<file path="src/rtl/cnt_bus_arbiter_pkg.sv">
// Shared constants, request bundle type and small index helpers for the
// controller BRAM port arbiter.
package cnt_arb;

    localparam int NUM_REQ_MAX      = 8;
    localparam int DEF_NUM_REQ      = 4;
    localparam int DEF_ADDR_WIDTH   = 8;
    localparam int DEF_DATA_WIDTH   = 16;
    localparam int DEF_RD_LATENCY   = 2;
    localparam int DEF_LOCK_TIMEOUT = 64;

    typedef struct packed {
        logic                      we;
        logic                      lock;
        logic [DEF_ADDR_WIDTH-1:0] addr;
        logic [DEF_DATA_WIDTH-1:0] wdata;
    } cnt_req_t;

    // Owner-id width; a single requester still needs one bit to hold an id.
    function automatic int id_width(input int n);
        return (n > 1) ? $clog2(n) : 1;
    endfunction

    function automatic int wrap_inc(input int v, input int n);
        return (v + 1 >= n) ? 0 : v + 1;
    endfunction

endpackage

</file>
<file path="src/rtl/cnt_bus_arbiter_rr_pick.sv">
// Combinational round-robin pick: first set request at or above the pointer,
// wrapping modulo N, returned as a one-hot grant.
module rr_pick
    import cnt_arb::*;
#(
    parameter  int N   = DEF_NUM_REQ,
    localparam int IDW = id_width(N)
) (
    input  logic [N-1:0]   req,
    input  logic [IDW-1:0] ptr,
    output logic [N-1:0]   gnt
);

    logic           found;
    logic [IDW-1:0] idx;

    always_comb begin
        gnt   = '0;
        found = 1'b0;
        idx   = '0;
        for (int k = 0; k < N; k++) begin
            idx = IDW'((int'(ptr) + k) % N);
            if (!found && req[idx]) begin
                gnt[idx] = 1'b1;
                found    = 1'b1;
            end
        end
    end

endmodule

</file>
<file path="src/rtl/cnt_bus_arbiter.sv">
// Round-robin arbiter for the single controller BRAM port, with locked bursts,
// lock timeout and per-requester read-data return.
module cnt_bus_arbiter
    import cnt_arb::*;
#(
    parameter int NUM_REQ      = DEF_NUM_REQ,
    parameter int ADDR_WIDTH   = DEF_ADDR_WIDTH,
    parameter int DATA_WIDTH   = DEF_DATA_WIDTH,
    parameter int RD_LATENCY   = DEF_RD_LATENCY,
    parameter int LOCK_TIMEOUT = DEF_LOCK_TIMEOUT
) (
    input  logic                          clk,
    input  logic                          rst_n,
    input  logic [NUM_REQ-1:0]            req,
    input  logic [NUM_REQ-1:0]            we,
    input  logic [NUM_REQ-1:0]            lock,
    input  logic [NUM_REQ*ADDR_WIDTH-1:0] addr,
    input  logic [NUM_REQ*DATA_WIDTH-1:0] wdata,
    output logic [NUM_REQ-1:0]            gnt,
    output logic [NUM_REQ-1:0]            rvalid,
    output logic [DATA_WIDTH-1:0]         rdata,
    output logic                          lock_err,
    output logic                          bus_en,
    output logic                          bus_we,
    output logic [ADDR_WIDTH-1:0]         bus_addr,
    output logic [DATA_WIDTH-1:0]         bus_wdata,
    input  logic [DATA_WIDTH-1:0]         bus_rdata
);

    localparam int IDW  = id_width(NUM_REQ);
    localparam int PIPE = RD_LATENCY + 1;
    localparam int CW   = $clog2(LOCK_TIMEOUT + 1);

    localparam logic [0:0] ST_IDLE   = 1'b0;
    localparam logic [0:0] ST_LOCKED = 1'b1;

    logic [0:0]            state;
    logic [IDW-1:0]        owner;
    logic [IDW-1:0]        ptr;
    logic [CW-1:0]         tmo_cnt;
    logic [NUM_REQ-1:0]    rr_gnt;
    logic                  xfer;
    logic [IDW-1:0]        gid;
    logic                  sel_we;
    logic                  sel_lock;
    logic [ADDR_WIDTH-1:0] sel_addr;
    logic [DATA_WIDTH-1:0] sel_wdata;
    logic [PIPE-1:0]       pipe_vld;
    logic [IDW-1:0]        pipe_id [PIPE];

    rr_pick #(.N(NUM_REQ)) u_pick (
        .req (req),
        .ptr (ptr),
        .gnt (rr_gnt)
    );

    // While locked only the owner can win, even if other lanes are waiting.
    always_comb begin
        gnt = '0;
        if (state == ST_LOCKED)
            gnt[owner] = req[owner];
        else
            gnt = rr_gnt;
    end

    always_comb begin
        gid       = '0;
        sel_we    = 1'b0;
        sel_lock  = 1'b0;
        sel_addr  = '0;
        sel_wdata = '0;
        for (int i = 0; i < NUM_REQ; i++) begin
            if (gnt[i]) begin
                gid       = IDW'(i);
                sel_we    = we[i];
                sel_lock  = lock[i];
                sel_addr  = addr[i*ADDR_WIDTH +: ADDR_WIDTH];
                sel_wdata = wdata[i*DATA_WIDTH +: DATA_WIDTH];
            end
        end
    end

    assign xfer = |gnt;

    always_ff @(posedge clk or negedge rst_n) begin
        if (!rst_n) begin
            state    <= ST_IDLE;
            owner    <= '0;
            ptr      <= '0;
            tmo_cnt  <= '0;
            lock_err <= 1'b0;
        end else begin
            lock_err <= 1'b0;
            case (state)
                ST_IDLE: begin
                    if (xfer) begin
                        ptr <= IDW'(wrap_inc(int'(gid), NUM_REQ));
                        if (sel_lock) begin
                            state   <= ST_LOCKED;
                            owner   <= gid;
                            tmo_cnt <= '0;
                        end
                    end
                end
                ST_LOCKED: begin
                    if (xfer) begin
                        tmo_cnt <= '0;
                        if (!sel_lock) begin
                            state <= ST_IDLE;
                            ptr   <= IDW'(wrap_inc(int'(owner), NUM_REQ));
                        end
                    end else if (tmo_cnt == CW'(LOCK_TIMEOUT - 1)) begin
                        state    <= ST_IDLE;
                        ptr      <= IDW'(wrap_inc(int'(owner), NUM_REQ));
                        tmo_cnt  <= '0;
                        lock_err <= 1'b1;
                    end else begin
                        tmo_cnt <= tmo_cnt + 1'b1;
                    end
                end
                default: state <= ST_IDLE;
            endcase
        end
    end

    always_ff @(posedge clk or negedge rst_n) begin
        if (!rst_n) begin
            bus_en    <= 1'b0;
            bus_we    <= 1'b0;
            bus_addr  <= '0;
            bus_wdata <= '0;
        end else begin
            bus_en <= xfer;
            bus_we <= xfer & sel_we;
            if (xfer) begin
                bus_addr  <= sel_addr;
                bus_wdata <= sel_wdata;
            end
        end
    end

    // Owner id rides alongside the BRAM latency so data lands on the right lane.
    always_ff @(posedge clk or negedge rst_n) begin
        if (!rst_n) begin
            pipe_vld <= '0;
            for (int k = 0; k < PIPE; k++)
                pipe_id[k] <= '0;
            rvalid <= '0;
            rdata  <= '0;
        end else begin
            pipe_vld   <= {pipe_vld[PIPE-2:0], xfer & ~sel_we};
            pipe_id[0] <= gid;
            for (int k = 1; k < PIPE; k++)
                pipe_id[k] <= pipe_id[k-1];
            rvalid <= '0;
            if (pipe_vld[PIPE-1]) begin
                rvalid[pipe_id[PIPE-1]] <= 1'b1;
                rdata                   <= bus_rdata;
            end
        end
    end

endmodule

</file>
<file path="config.mk">
export PLATFORM = asap7
export DESIGN_NAME = cnt_bus_arbiter
export DESIGN_NICKNAME = d
export VERILOG_FILES = /design/src/rtl/cnt_bus_arbiter_pkg.sv /design/src/rtl/cnt_bus_arbiter_rr_pick.sv /design/src/rtl/cnt_bus_arbiter.sv
export SDC_FILE = /design/constraint.sdc
export NUM_CORES = 1
export LEC_CHECK = 0
export ABC_AREA = 1
export BUFFER_PORTS_ARGS = -buffer_cell BUFx2_ASAP7_75t_R
export CAP_MARGIN = 25
export CORE_UTILIZATION = 53
export CORNER = BC
export DETAILED_ROUTE_END_ITERATION = 7
export GPL_TIMING_DRIVEN = 0
export PLACE_DENSITY = 0.94
export SYNTH_ARGS = -nofsm -noshare
export SYNTH_HDL_FRONTEND = slang
export SYNTH_SLANG_ARGS = --single-unit
</file>
<file path="constraint.sdc">
# times in ps, capacitances in fF
create_clock -name clk -period 490 [get_ports clk]
set_input_delay 147 -clock clk [delete_from_list [all_inputs] [get_ports clk]]
set_output_delay 147 -clock clk [all_outputs]
set_load 0.5 [all_outputs]
</file>
## Word-level counts from Yosys, hierarchy flattened

Index checks and enable logic that the tools add are counted.
Widths: inputs -> output; s select.

| storage, ports and cells | value |
|---|---|
| bits of input ports | 126 |
| word-level logic and storage cells | 134 |
| register bits | 68 |
| output and inout bits | 51 |

| operators by class | value |
|---|---|
| $lt $le $gt $ge | 14 |
| reductions and logical operators | 16 |
| $add $sub $neg | 6 |
| eq/ne operators | 5 |
| bitwise gates (word level) | 8 |
| multiplexer cells | 70 |

Operators with widths:

| cell | number |
|---|---|
| $mux 16 | 4 |
| $mux 8 | 4 |
| $mux 1 | 30 |
| $mux 7 | 4 |
| $mux 4 | 6 |
| $lt 2x3->1 const B | 6 |
| $mux 2 | 8 |
| $pmux 7 s2 | 1 |
| $demux 1 s2 | 6 |
| $ge 2x1->1 const B | 6 |
| $or 4x4->4 | 3 |
| $bmux 1 s2 | 5 |
| $logic_and 1x1->1 | 9 |
| $add 7x1->7 const B | 1 |
| $eq 7x6->1 const B | 1 |
| $add 2x1->3 const B | 2 |
| $ge 3x3->1 const B | 2 |
| $reduce_and 3->1 | 2 |
| $add 2x2->2 const B | 2 |
| $and 4x4->4 | 1 |
| $ne 2x2->1 const B | 2 |
| $pmux 2 s2 | 1 |
| $reduce_or 4->1 | 1 |
| $logic_not 1->1 | 3 |
| other kinds (7) | 9 |

## Depth between registers and ports, before layout

Gate-level depths: netlist (run 1).

| logic depth | value |
|---|---|
| word-level depth | 21 |
| depth in mapped cells | 17 |
| depth with buffers taken out | 15 |

## Modules after synthesis

From an unflattened synthesis (run 1), not the netlist that was laid out.

| second synthesis, totals | value |
|---|---|
| cell total of the unflattened synthesis | 500 |
| area total of the unflattened synthesis | 67.957 µm² |

Modules (own cells, without submodules):

| module | instances | cells an instance | sequential area each (µm²) | area an instance (µm²) |
|---|---|---|---|---|
| cnt_bus_arbiter | 1 | 424 | 25.777 | 59.545 |
| rr_pick | 1 | 76 | 0.000 | 8.413 |

## Worst setup path before layout (run 1)

No wires, ideal clock.

| path | value |
|---|---|
| path kind | input to output |
| start | in req[2] |
| end | out gnt[2] |
| stages on the path | 10 |
| data required time | 343.0 ps |
| path slack | 26.4 ps |
| data arrival time | 316.6 ps |
| buffers on the path | 1 |
| path through | NAND2x1 > INVx1 > OAI21x1 > NAND2x1 > NOR2x1 > NAND3x1 > NAND2x1 > OAI21x1 > NAND2x2 > BUFx2 |

| on the way | value |
|---|---|
| cells in the longest elaborated chain, start to end | 13 |
| elaborated cells between the ends (all ways) | 28 |
| those cells by class | mux (18); bitwise (4); reduce/logical (6) |

Ends and longest elaborated chain:

| item | RTL line | RTL |
|---|---|---|
| from (decl) | cnt_bus_arbiter.sv:14 | `input logic [NUM_REQ-1:0] req,` |
| $bmux 1 s2 | cnt_bus_arbiter_rr_pick.sv:23 | `if (!found && req[idx]) begin` |
| $mux 1 (implied by the code) | cnt_bus_arbiter_rr_pick.sv:23 |  |
| $mux 1 | cnt_bus_arbiter_rr_pick.sv:23 |  |
| $logic_not 1->1 | cnt_bus_arbiter_rr_pick.sv:23 |  |
| $logic_and 1x1->1 | cnt_bus_arbiter_rr_pick.sv:23 |  |
| $mux 1 | cnt_bus_arbiter_rr_pick.sv:23 |  |
| $logic_not 1->1 | cnt_bus_arbiter_rr_pick.sv:23 |  |
| $logic_and 1x1->1 | cnt_bus_arbiter_rr_pick.sv:23 |  |
| $mux 1 | cnt_bus_arbiter_rr_pick.sv:23 |  |
| $logic_not 1->1 | cnt_bus_arbiter_rr_pick.sv:23 |  |
| $logic_and 1x1->1 | cnt_bus_arbiter_rr_pick.sv:23 |  |
| $mux 4 | cnt_bus_arbiter_rr_pick.sv:23 |  |
| $mux 4 * | cnt_bus_arbiter.sv:60 | `if (state == ST_LOCKED)` |
| to (decl) | cnt_bus_arbiter.sv:19 | `output logic [NUM_REQ-1:0] gnt,` |

Every way passes the cells marked *; elsewhere a longest branch is shown, timed or not. The select of a mux whose other input is x is not followed.

## Final worst setup path (run 1)

| path | value |
|---|---|
| start | in req[2] |
| end | out gnt[1] |

The elaborated chain is that of the path after synthesis.

==> flow_summary.json, run 1 <==
{
  "clock-root-buffer": "BUFx4",
  "drt_iter0_drc": 52,
  "hpwl_mm": 1.247,
  "dieWidth_um": 13.40,
  "path_class": "in -> out",
  "synthTopCellsByArea": "DFFASRHQNx1 37%, NAND2x1 11%, NAND2x2 9.3%",
  "num-fill-cells": 570,
  "rsz0062_at_grt": "no",
  "htree_num_levels": 3,
  "grt_use_total": 0.1040,
  "setup_viol": 0,
  "clock_path_buffers": 2,
  "ir_worst_vdd_mv": 6.198,
  "cp.arrival_ps": 334,
  "path_delay_family": "buffers and inverters",
  "cts_hold_buf": 0,
  "drive_above_1_share": 0.3620,
  "die_area_um2": 179.5,
  "fp-row-count": 41,
  "dp_slack_ps": -34.39,
  "worstHoldPathType": "reg -> reg",
  "grt-ovfl-total": 0,
  "routed_via_density": 6.325,
  "synth_commonest_cells": "91 x INVx1, 86 x NAND2x1, 68 x DFFASRHQNx1",
  "drc": 0,
  "syn_to_final_growth_pct": 29.59,
  "worstPathMaxFanout": 19,
  "grt_pass1_vias": 5297,
  "period_share": 0.9823,
  "setup_tns_ps": 0,
  "diodes": 0,
  "clock_sinks": 68,
  "numCtsBuffers": 9,
  "holdWs_ps": 29.85,
  "maxCapViolations": 0,
  "p_leak_nw": 48.40,
  "synth_top_area_share": 0.3745,
  "wirelength_mm": 1.515,
  "worst_ep_required_time_ps": 343,
  "wire_per_inst_um": 1.760,
  "netlist-cell-type-count": 29,
  "grt_pass1_wl_mm": 2.419,
  "syn_avg_cell_area_um2": 0.1324,
  "start_util": 0.5483,
  "grt_max_degree": 69,
  "stdcell_count": 861,
  "ys_seq_area_frac": 0.3745,
  "synth_warnings": 1,
  "cts.clk_slew.worst_paths_ps": 17,
  "slew_headroom": 0.6231,
  "setup_slack_ps": 8.653,
  "fin_crit_ps": 481.3,
  "postRouteAntennaNets": 0,
  "hold_viol": 0,
  "crit_path_start_kind": "input port",
  "core_area_um2": 125.5,
  "slowest_stage": "NAND3x1",
  "placed_cells": 845,
  "drtPass1Iterations": 3,
  "clock_skew_ps": 2.758,
  "port_buffers": 176,
  "yosysTopAreaCell": "DFFASRHQNx1",
  "vias": 5446,
  "slowest_delay_ps": 25,
  "ys_ff_latch": 68,
  "io_pins": 177,
  "crit_path_cell_trace": "BUFx2 > NAND2x1 > INVx1 > OAI21x1 > NAND2x1 > NAND3x1 > NOR2x1 > INVx1 > AOI21x1 > BUFx6f > BUFx2",
  "clk_latency_ps": 47,
  "power_density_nw_per_um2": 21500,
  "tightestPinTransition_ps": 120.6,
  "place_congestion": 0.5611,
  "status": "complete, no violations",
  "fmax_mhz": 2078,
  "slew_viol_final": 0,
  "synthArstFlopShare": 1.000,
  "critPathBufInv": 5,
  "syn_area_um2": 68.83,
  "ys.flop_type": "DFFASRHQNx1",
  "synth.most_common_cell": "INVx1",
  "die_h_um": 13.40,
  "critPathCaptureType": "output pin",
  "cts_tree": "built",
  "syn_inst": 520,
  "nNetsFinal": 900
}
-- layout make-up --
class | instances | area, um^2 | area share
flip-flops and latches | 68 | 25.78 | 0.2890
clock buffers | 10 | 1.094 | 0.01226
clock inverters | 6 | 0.7727 | 0.008663
well taps | 82 | 2.391 | 0.02681
plain buffers | 15 | 1.793 | 0.02010
multi-input cells | 338 | 36.77 | 0.4122
tie cells | 68 | 2.974 | 0.03334
repair buffers | 180 | 13.41 | 0.1504
inverters | 94 | 4.214 | 0.04724
-- metal layers --
| layer | wire (um) | share of wire | up-vias | GRT usage |
|---|---|---|---|---|
| M1 | - | - | 2056 | - |
| M2 | 494 | 0.33 | 2836 | 0.2284 |
| M3 | 728 | 0.48 | 455 | 0.2107 |
| M4 | 205 | 0.14 | 99 | 0.03255 |
| M5 | 86 | 0.057 | 0 | 0.03843 |
| M6 | 0 | 0 | 0 | 0 |
| M7 | 0 | 0 | - | 0 |
-- registers in the layout (all words and copies together) (netlist names) --
name	count
bus_wdata	16
rdata	16
bus_addr	8
tmo_cnt	7
pipe_id	6
rvalid	4
pipe_vld	3
owner	2
ptr	2
bus_en	1
bus_we	1
lock_err	1
state	1
-- kinds of logic after synthesis --
family,share of synthesized area
buf+inv,0.09066
flops,0.3745
simple gates,0.3643
compound gates,0.1536
xor+xnor,0.01631
other cells,0.0006355
-- power by group --
group | internal, mW | switching [mW]
Combinational | 0.531 | 0.842
Sequential | 0.353 | 0.0476
Clock | 0.0619 | 0.0834
Total | 0.945 | 0.973
-- metrics by stage --
step                      instance area, um^2  power [mW]  utilization
after floorplan                         71.76       1.541            -
after global placement                  86.98       1.742       0.6929
after detailed placement                86.98       1.769       0.6929
after CTS                               88.85       1.917       0.7078
after global routing                    89.20       1.985       0.7106
final                                   89.20       1.918       0.7106
-- cell usage in the layout (no fill, tap or decap), types with 4 or more instances in the layout --
cell type,instances
BUFx2,184
INVx1,91
NAND2x1,86
DFFASRHQNx1,68
TIEHIx1,68
NOR2x1,48
NAND2x2,44
AND3x1,31
OAI21x1,25
AOI22x1,24
AO21x1,20
AOI21x1,16
NAND3x1,12
AND2x2,10
BUFx4,10
NOR2x2,6
XOR2x2,5
BUFx6f,4
-- worst paths after layout --
path                             from       endpoint  slack, ps  depth (start not counted)
max                            req[2]         gnt[1]          9                         11
min                        pipe_id[2]     pipe_id[0]         30                          1
max reg2reg                    ptr[0]  bus_wdata[13]        132                         17
min reg2reg                pipe_id[2]     pipe_id[0]         30                          1
max in group asynchronous       rst_n   bus_wdata[1]        307                          2
min in group asynchronous       rst_n       rdata[2]        117                          1
-- timing repair --
item	CTS	global route
pin swaps	3	0
endpoints found under the setup margin	4	1
endpoints found under the hold margin	0	0
setup buffers	3	0
resized for setup	1	2
(Power assumes the default switching activity.)
==> inputs of run 2 (changes only) <==
CELL_PAD_IN_SITES_DETAIL_PLACEMENT = 1   (was default)
CELL_PAD_IN_SITES_GLOBAL_PLACEMENT = 1   (was default)
CORE_UTILIZATION = 40   (was 53)
PLACE_DENSITY = 0.93   (was 0.94)
==> run 2 against run 1 <==
Net effect:
- worst hold slack got worse by 1.7 ps
- clock skew up 1.4 ps
- register-to-register slack improved by 2 ps
- utilization fell by 18 points
- die area is 27% higher
- non-clock buffer count increased by 9
- critical path depth unchanged
==> flow_summary.json, run 2 (same netlist as run 1, synthesis figures left out) <==
{
  "power_density_nw_per_um2": 21540,
  "critPathBufInv": 3,
  "drt_iter0_drc": 101,
  "cts_tree": "built",
  "path_delay_family": "simple AND/OR/NAND/NOR gates",
  "wire_per_inst_um": 1.894,
  "dieWidth_um": 15.12,
  "syn_to_final_growth_pct": 31.26,
  "clock_power_share": 0.074,
  "grt_max_degree": 69,
  "crit_path_start_kind": "input port",
  "most-common-layout-cells": "184 x BUFx2, 91 x INVx1, 86 x NAND2x1",
  "start_util": 0.4064,
  "status": "complete, no violations",
  "cts_hold_buf": 0,
  "wl_m3_um": 793,
  "worstPathMaxFanout": 10,
  "cts.clk_slew.worst_paths_ps": 19,
  "drtPass1Iterations": 4,
  "wirelength_mm": 1.674,
  "final_common_cell": "BUFx2",
  "io_pins": 177,
  "slew_viol_final": 0,
  "hold_viol": 0,
  "grt_pass1_wl_mm": 2.568,
  "clock_skew_ps": 4.191,
  "fp-row-count": 48,
  "htree_num_levels": 3,
  "ir_worst_vdd_mv": 6.582,
  "vias": 5370,
  "grt_pass1_vias": 5206,
  "combPwrFrac": 0.720,
  "slew_headroom": 0.5826,
  "fin_area_um2": 90.35,
  "num-fill-cells": 1271,
  "hpwl_mm": 1.346,
  "fin_crit_ps": 482.8,
  "fmax_mhz": 2071,
  "postRouteAntennaNets": 0,
  "m2Wirelength_um": 630,
  "cp.arrival_ps": 336,
  "nNetsFinal": 909,
  "grt-ovfl-total": 0,
  "r2r_setup_slack_ps": 134,
  "path_common_cell": "NAND2x1",
  "clock-root-buffer": "BUFx4",
  "p_sw_frac": 0.5066,
  "crit_path_cell_trace": "BUFx2 > NAND2x1 > INVx1 > OAI21x1 > NAND2x1 > NOR2x1 > NAND2x1 > NOR2x1 > OAI21x1 > NAND2x2 > BUFx2",
  "clock_sinks": 68,
  "switchingPower_mw": 0.9859,
  "maxCapViolations": 0,
  "setup_viol": 0,
  "slowest_stage": "OAI21x1",
  "critPathCaptureType": "output pin",
  "wl_m4_um": 149,
  "path_class": "in -> out",
  "period_share": 0.9854,
  "worst_ep_required_time_ps": 343,
  "seqPwrFrac": 0.206,
  "place_congestion": 0.5611,
  "numCtsBuffers": 9,
  "port_buffers": 176,
  "largestRegisters": "bus_wdata x16, rdata x16, bus_addr x8",
  "drc": 0,
  "clk_latency_ps": 48,
  "grt_use_total": 0.08826,
  "p_int_mw": 0.9603,
  "core_area_um2": 169.4,
  "drive_above_1_share": 0.3693,
  "tightestPinTransition_ps": 133.6,
  "power_mw": 1.946,
  "clock_path_buffers": 2,
  "routed_via_density": 6.075,
  "die_h_um": 15.12,
  "slowest_delay_ps": 21,
  "die_area_um2": 228.5,
  "p_leak_nw": 49.14,
  "diodes": 0,
  "place_area_um2": 87.39,
  "worstHoldPathType": "reg -> reg"
}
[run 2: power by group through the flow]
stage | Sequential, mW | Combinational, mW | Clock (mW)
after global routing | 0.405 | 1.47 | 0.153
final | 0.400 | 1.40 | 0.144
after detailed placement | 0.408 | 1.37 | 0
after floorplan | 0.401 | 1.14 | 0
after CTS | 0.402 | 1.38 | 0.147
after global placement | 0.405 | 1.35 | 0
[run 2: timing repair]
item	CTS	global route
pin swaps	4	2
endpoints found under the setup margin	4	2
endpoints found under the hold margin	0	0
setup buffers	2	10
resized for setup	1	2
[run 2: worst paths after layout]
check / startpoint / end / cells after the start
min in group asynchronous: rst_n / rdata[2] / 1
max in group asynchronous: rst_n / bus_wdata[13] / 2
setup / recovery: req[2] / gnt[3] / 11
setup reg to reg: ptr[0] / bus_wdata[12] / 18
hold reg to reg: pipe_id[2] / pipe_id[0] / 1
hold / removal: pipe_id[2] / pipe_id[0] / 1
[run 2: area by class of cell]
type                    count  area [um^2]  area share
multi-input cells         338        36.77      0.4070
flip-flops and latches     68        25.78      0.2853
repair buffers            189        14.20      0.1572
inverters                  94        4.214     0.04664
tie cells                  68        2.974     0.03292
well taps                  96        2.799     0.03098
plain buffers              15        1.793     0.01985
clock buffers               9       0.9185     0.01017
clock inverters             7       0.9040     0.01000
[run 2: through the flow]
| stage | worst slack, ps | TNS [ps] | hold WS (ps) | cells | utilization |
|---|---|---|---|---|---|
| after floorplan | 26.44 | 0 | 30.83 | 587 | - |
| after global placement | -31.46 | -111.6 | 31.04 | 859 | 0.5160 |
| after detailed placement | -35.66 | -124.5 | 31.42 | 859 | 0.5160 |
| after CTS | -12.49 | -12.49 | 28.61 | 873 | 0.5263 |
| after global routing | -1.014 | -1.014 | 29.23 | 884 | 0.5335 |
| final | 7.172 | 0 | 28.18 | 884 | 0.5335 |
[run 2: routing by layer]
metal  vias up  global-route usage
M7           -                   0
M6           0                   0
M1        2074                   -
M2        2895              0.1960
M4          98             0.02807
M5           4             0.03643
M3         299              0.1720
[run 2: worst register-to-register path: stages (launching register included)]
cell         delay (ps)
DFFASRHQNx1          46
BUFx6f               20
INVx4                14
NAND2x1              14
AOI21x1              11
NOR2x1               20
NAND2x1              22
NOR2x1               12
NAND2x1              13
INVx1                 9
OAI21x1              16
NAND2x2              10
BUFx3                29
NOR2x2               25
NAND2x2              18
INVx4                17
BUFx12f              21
NAND2x2              15
NAND2x2               9
==> inputs of run 3 (changes only) <==
--- a/config.mk
+++ b/config.mk
@@ -15,2 +15,3 @@
 export DETAILED_ROUTE_END_ITERATION = 7
+export GPL_ROUTABILITY_DRIVEN = 0
 export GPL_TIMING_DRIVEN = 0
--- a/constraint.sdc
+++ b/constraint.sdc
@@ -4,2 +4,2 @@
 set_output_delay 147 -clock clk [all_outputs]
-set_load 0.5 [all_outputs]
+set_load 1 [all_outputs]
==> run 3 against run 2 <==
Net effect:
- critical path depth unchanged
- clock-buffer cell count unchanged
- worst setup slack worse by 0.83 ps
- design area is the same
- register-to-register slack hardly changed
- flip-flop and latch count stayed put
- utilization is the same
- first-iteration DRC count unchanged
- critical path type unchanged
- critical endpoint unchanged
- largest cell class unchanged
==> flow_summary.json, run 3 (same netlist as run 1, synthesis figures left out) <==
{
  "grt_pass1_wl_mm": 2.568,
  "numCtsBuffers": 9,
  "fmax_mhz": 2068,
  "fin_crit_ps": 483.7,
  "dieWidth_um": 15.12,
  "htree_num_levels": 3,
  "tightestPinTransition_ps": 133.6,
  "nNetsFinal": 909,
  "port_buffers": 176,
  "crit_path_start_kind": "input port",
  "drtPass1Iterations": 4,
  "clock-root-buffer": "BUFx4",
  "period_share": 0.9871,
  "hpwl_mm": 1.346,
  "min_path_cells": 1,
  "setup_tns_ps": 0,
  "grt_pass1_vias": 5206,
  "critPathCaptureType": "output pin",
  "slew_viol_final": 0,
  "drt_iter0_drc": 101,
  "final_common_cell": "BUFx2",
  "hp-start": "pipe_id[2]",
  "holdWs_ps": 28.18,
  "cts_hold_buf": 0,
  "grt_use_total": 0.08826,
  "postRouteAntennaNets": 0,
  "syn_to_final_growth_pct": 31.26,
  "worst_ep_required_time_ps": 343,
  "hold_end": "pipe_id[0]",
  "clock_sinks": 68,
  "largestRegisters": "bus_wdata x16, rdata x16, bus_addr x8",
  "io_pins": 177,
  "slew_headroom": 0.5826,
  "core_area_um2": 169.4,
  "cts_tree": "built",
  "regArea_um2": 25.78,
  "worstReg2RegStart": "ptr[0]",
  "start_util": 0.4064,
  "clock_skew_ps": 4.191,
  "multi_input_area_um2": 36.77,
  "placed_cells": 859,
  "setup_viol": 0,
  "status": "complete, no violations",
  "place_area_um2": 87.39,
  "rsz0062_at_grt": "yes",
  "r2r_end": "bus_wdata[12]",
  "drive_above_1_share": 0.3693,
  "clk_latency_ps": 48,
  "most-common-layout-cells": "184 x BUFx2, 91 x INVx1, 86 x NAND2x1",
  "cts.clk_slew.worst_paths_ps": 19,
  "r2r_setup_slack_ps": 134,
  "routed_via_density": 6.075,
  "maxCapViolations": 0,
  "num-fill-cells": 1271,
  "die_h_um": 15.12,
  "clock_path_buffers": 2,
  "die_area_um2": 228.5,
  "power_mw": 1.962,
  "drc": 0,
  "worstPathMaxFanout": 10,
  "fin_area_um2": 90.35,
  "vias": 5370,
  "worst_r2r_path_depth": 18,
  "wirelength_mm": 1.674,
  "grt-ovfl-total": 0,
  "hold_viol": 0,
  "power_density_nw_per_um2": 21710,
  "worstHoldPathType": "reg -> reg",
  "p_leak_nw": 49.14,
  "cp.arrival_ps": 337,
  "diodes": 0,
  "stdcell_count": 884,
  "wire_per_inst_um": 1.894,
  "ir_worst_vdd_mv": 6.619,
  "fp-row-count": 48,
  "grt_max_degree": 69,
  "path_class": "in -> out"
}
## run 3: critical path, stage by stage
cell and delay [ps]:
BUFx2 17, NAND2x1 14, INVx1 14, OAI21x1 9
NAND2x1 20, NOR2x1 21, NAND2x1 16, NOR2x1 12
OAI21x1 21, NAND2x2 20, BUFx2 21
## run 3: power breakdown
group	total (mW)	switching, mW	leakage (nW)	internal (mW)
registers	0.400	0.0481	7.77	0.352
clock network	0.144	0.0889	1.22	0.0549
logic	1.42	0.864	40.2	0.554
## run 3: repair_timing
action | CTS | global route
resized for setup | 1 | 2
pin swaps | 4 | 2
setup endpoints to repair | 4 | 2
setup buffers | 2 | 10
## run 3: worst max-delay path by stage
stage / start / to / slack (ps) / depth (start not counted)
2_1_floorplan: req[2] / gnt[2] / 26 / 10
3_3_place_gp: req[2] / gnt[2] / -32 / 12
3_5_place_dp: req[2] / gnt[3] / -36 / 12
4_1_cts: req[2] / gnt[3] / -13 / 11
5_1_grt: req[2] / gnt[3] / -2 / 11
6_report: req[2] / gnt[3] / 6 / 11
## run 3: final cells by class
class                      count  area share
buffer                        15     0.01985
clock buffer                   9     0.01017
clock inverter                 7     0.01000
inverter                      94     0.04664
multi-input combinational    338      0.4070
sequential                    68      0.2853
tap                           96     0.03098
tie                           68     0.03292
timing repair buffer         189      0.1572
## run 3: routing by layer
layer	routed length, um	up-vias	GRT usage
M5	99	4	0.03643
M6	0	0	0
M2	630	2895	0.1960
M1	-	2074	-
M4	149	98	0.02807
M3	793	299	0.1720
M7	0	-	0
## run 3: stage by stage
step                        util  setup slack (ps)
final                     0.5335             6.345
after global routing      0.5335            -1.841
after CTS                 0.5263            -13.38
after detailed placement  0.5160            -36.49
after global placement    0.5160            -32.29
after floorplan                -             25.84
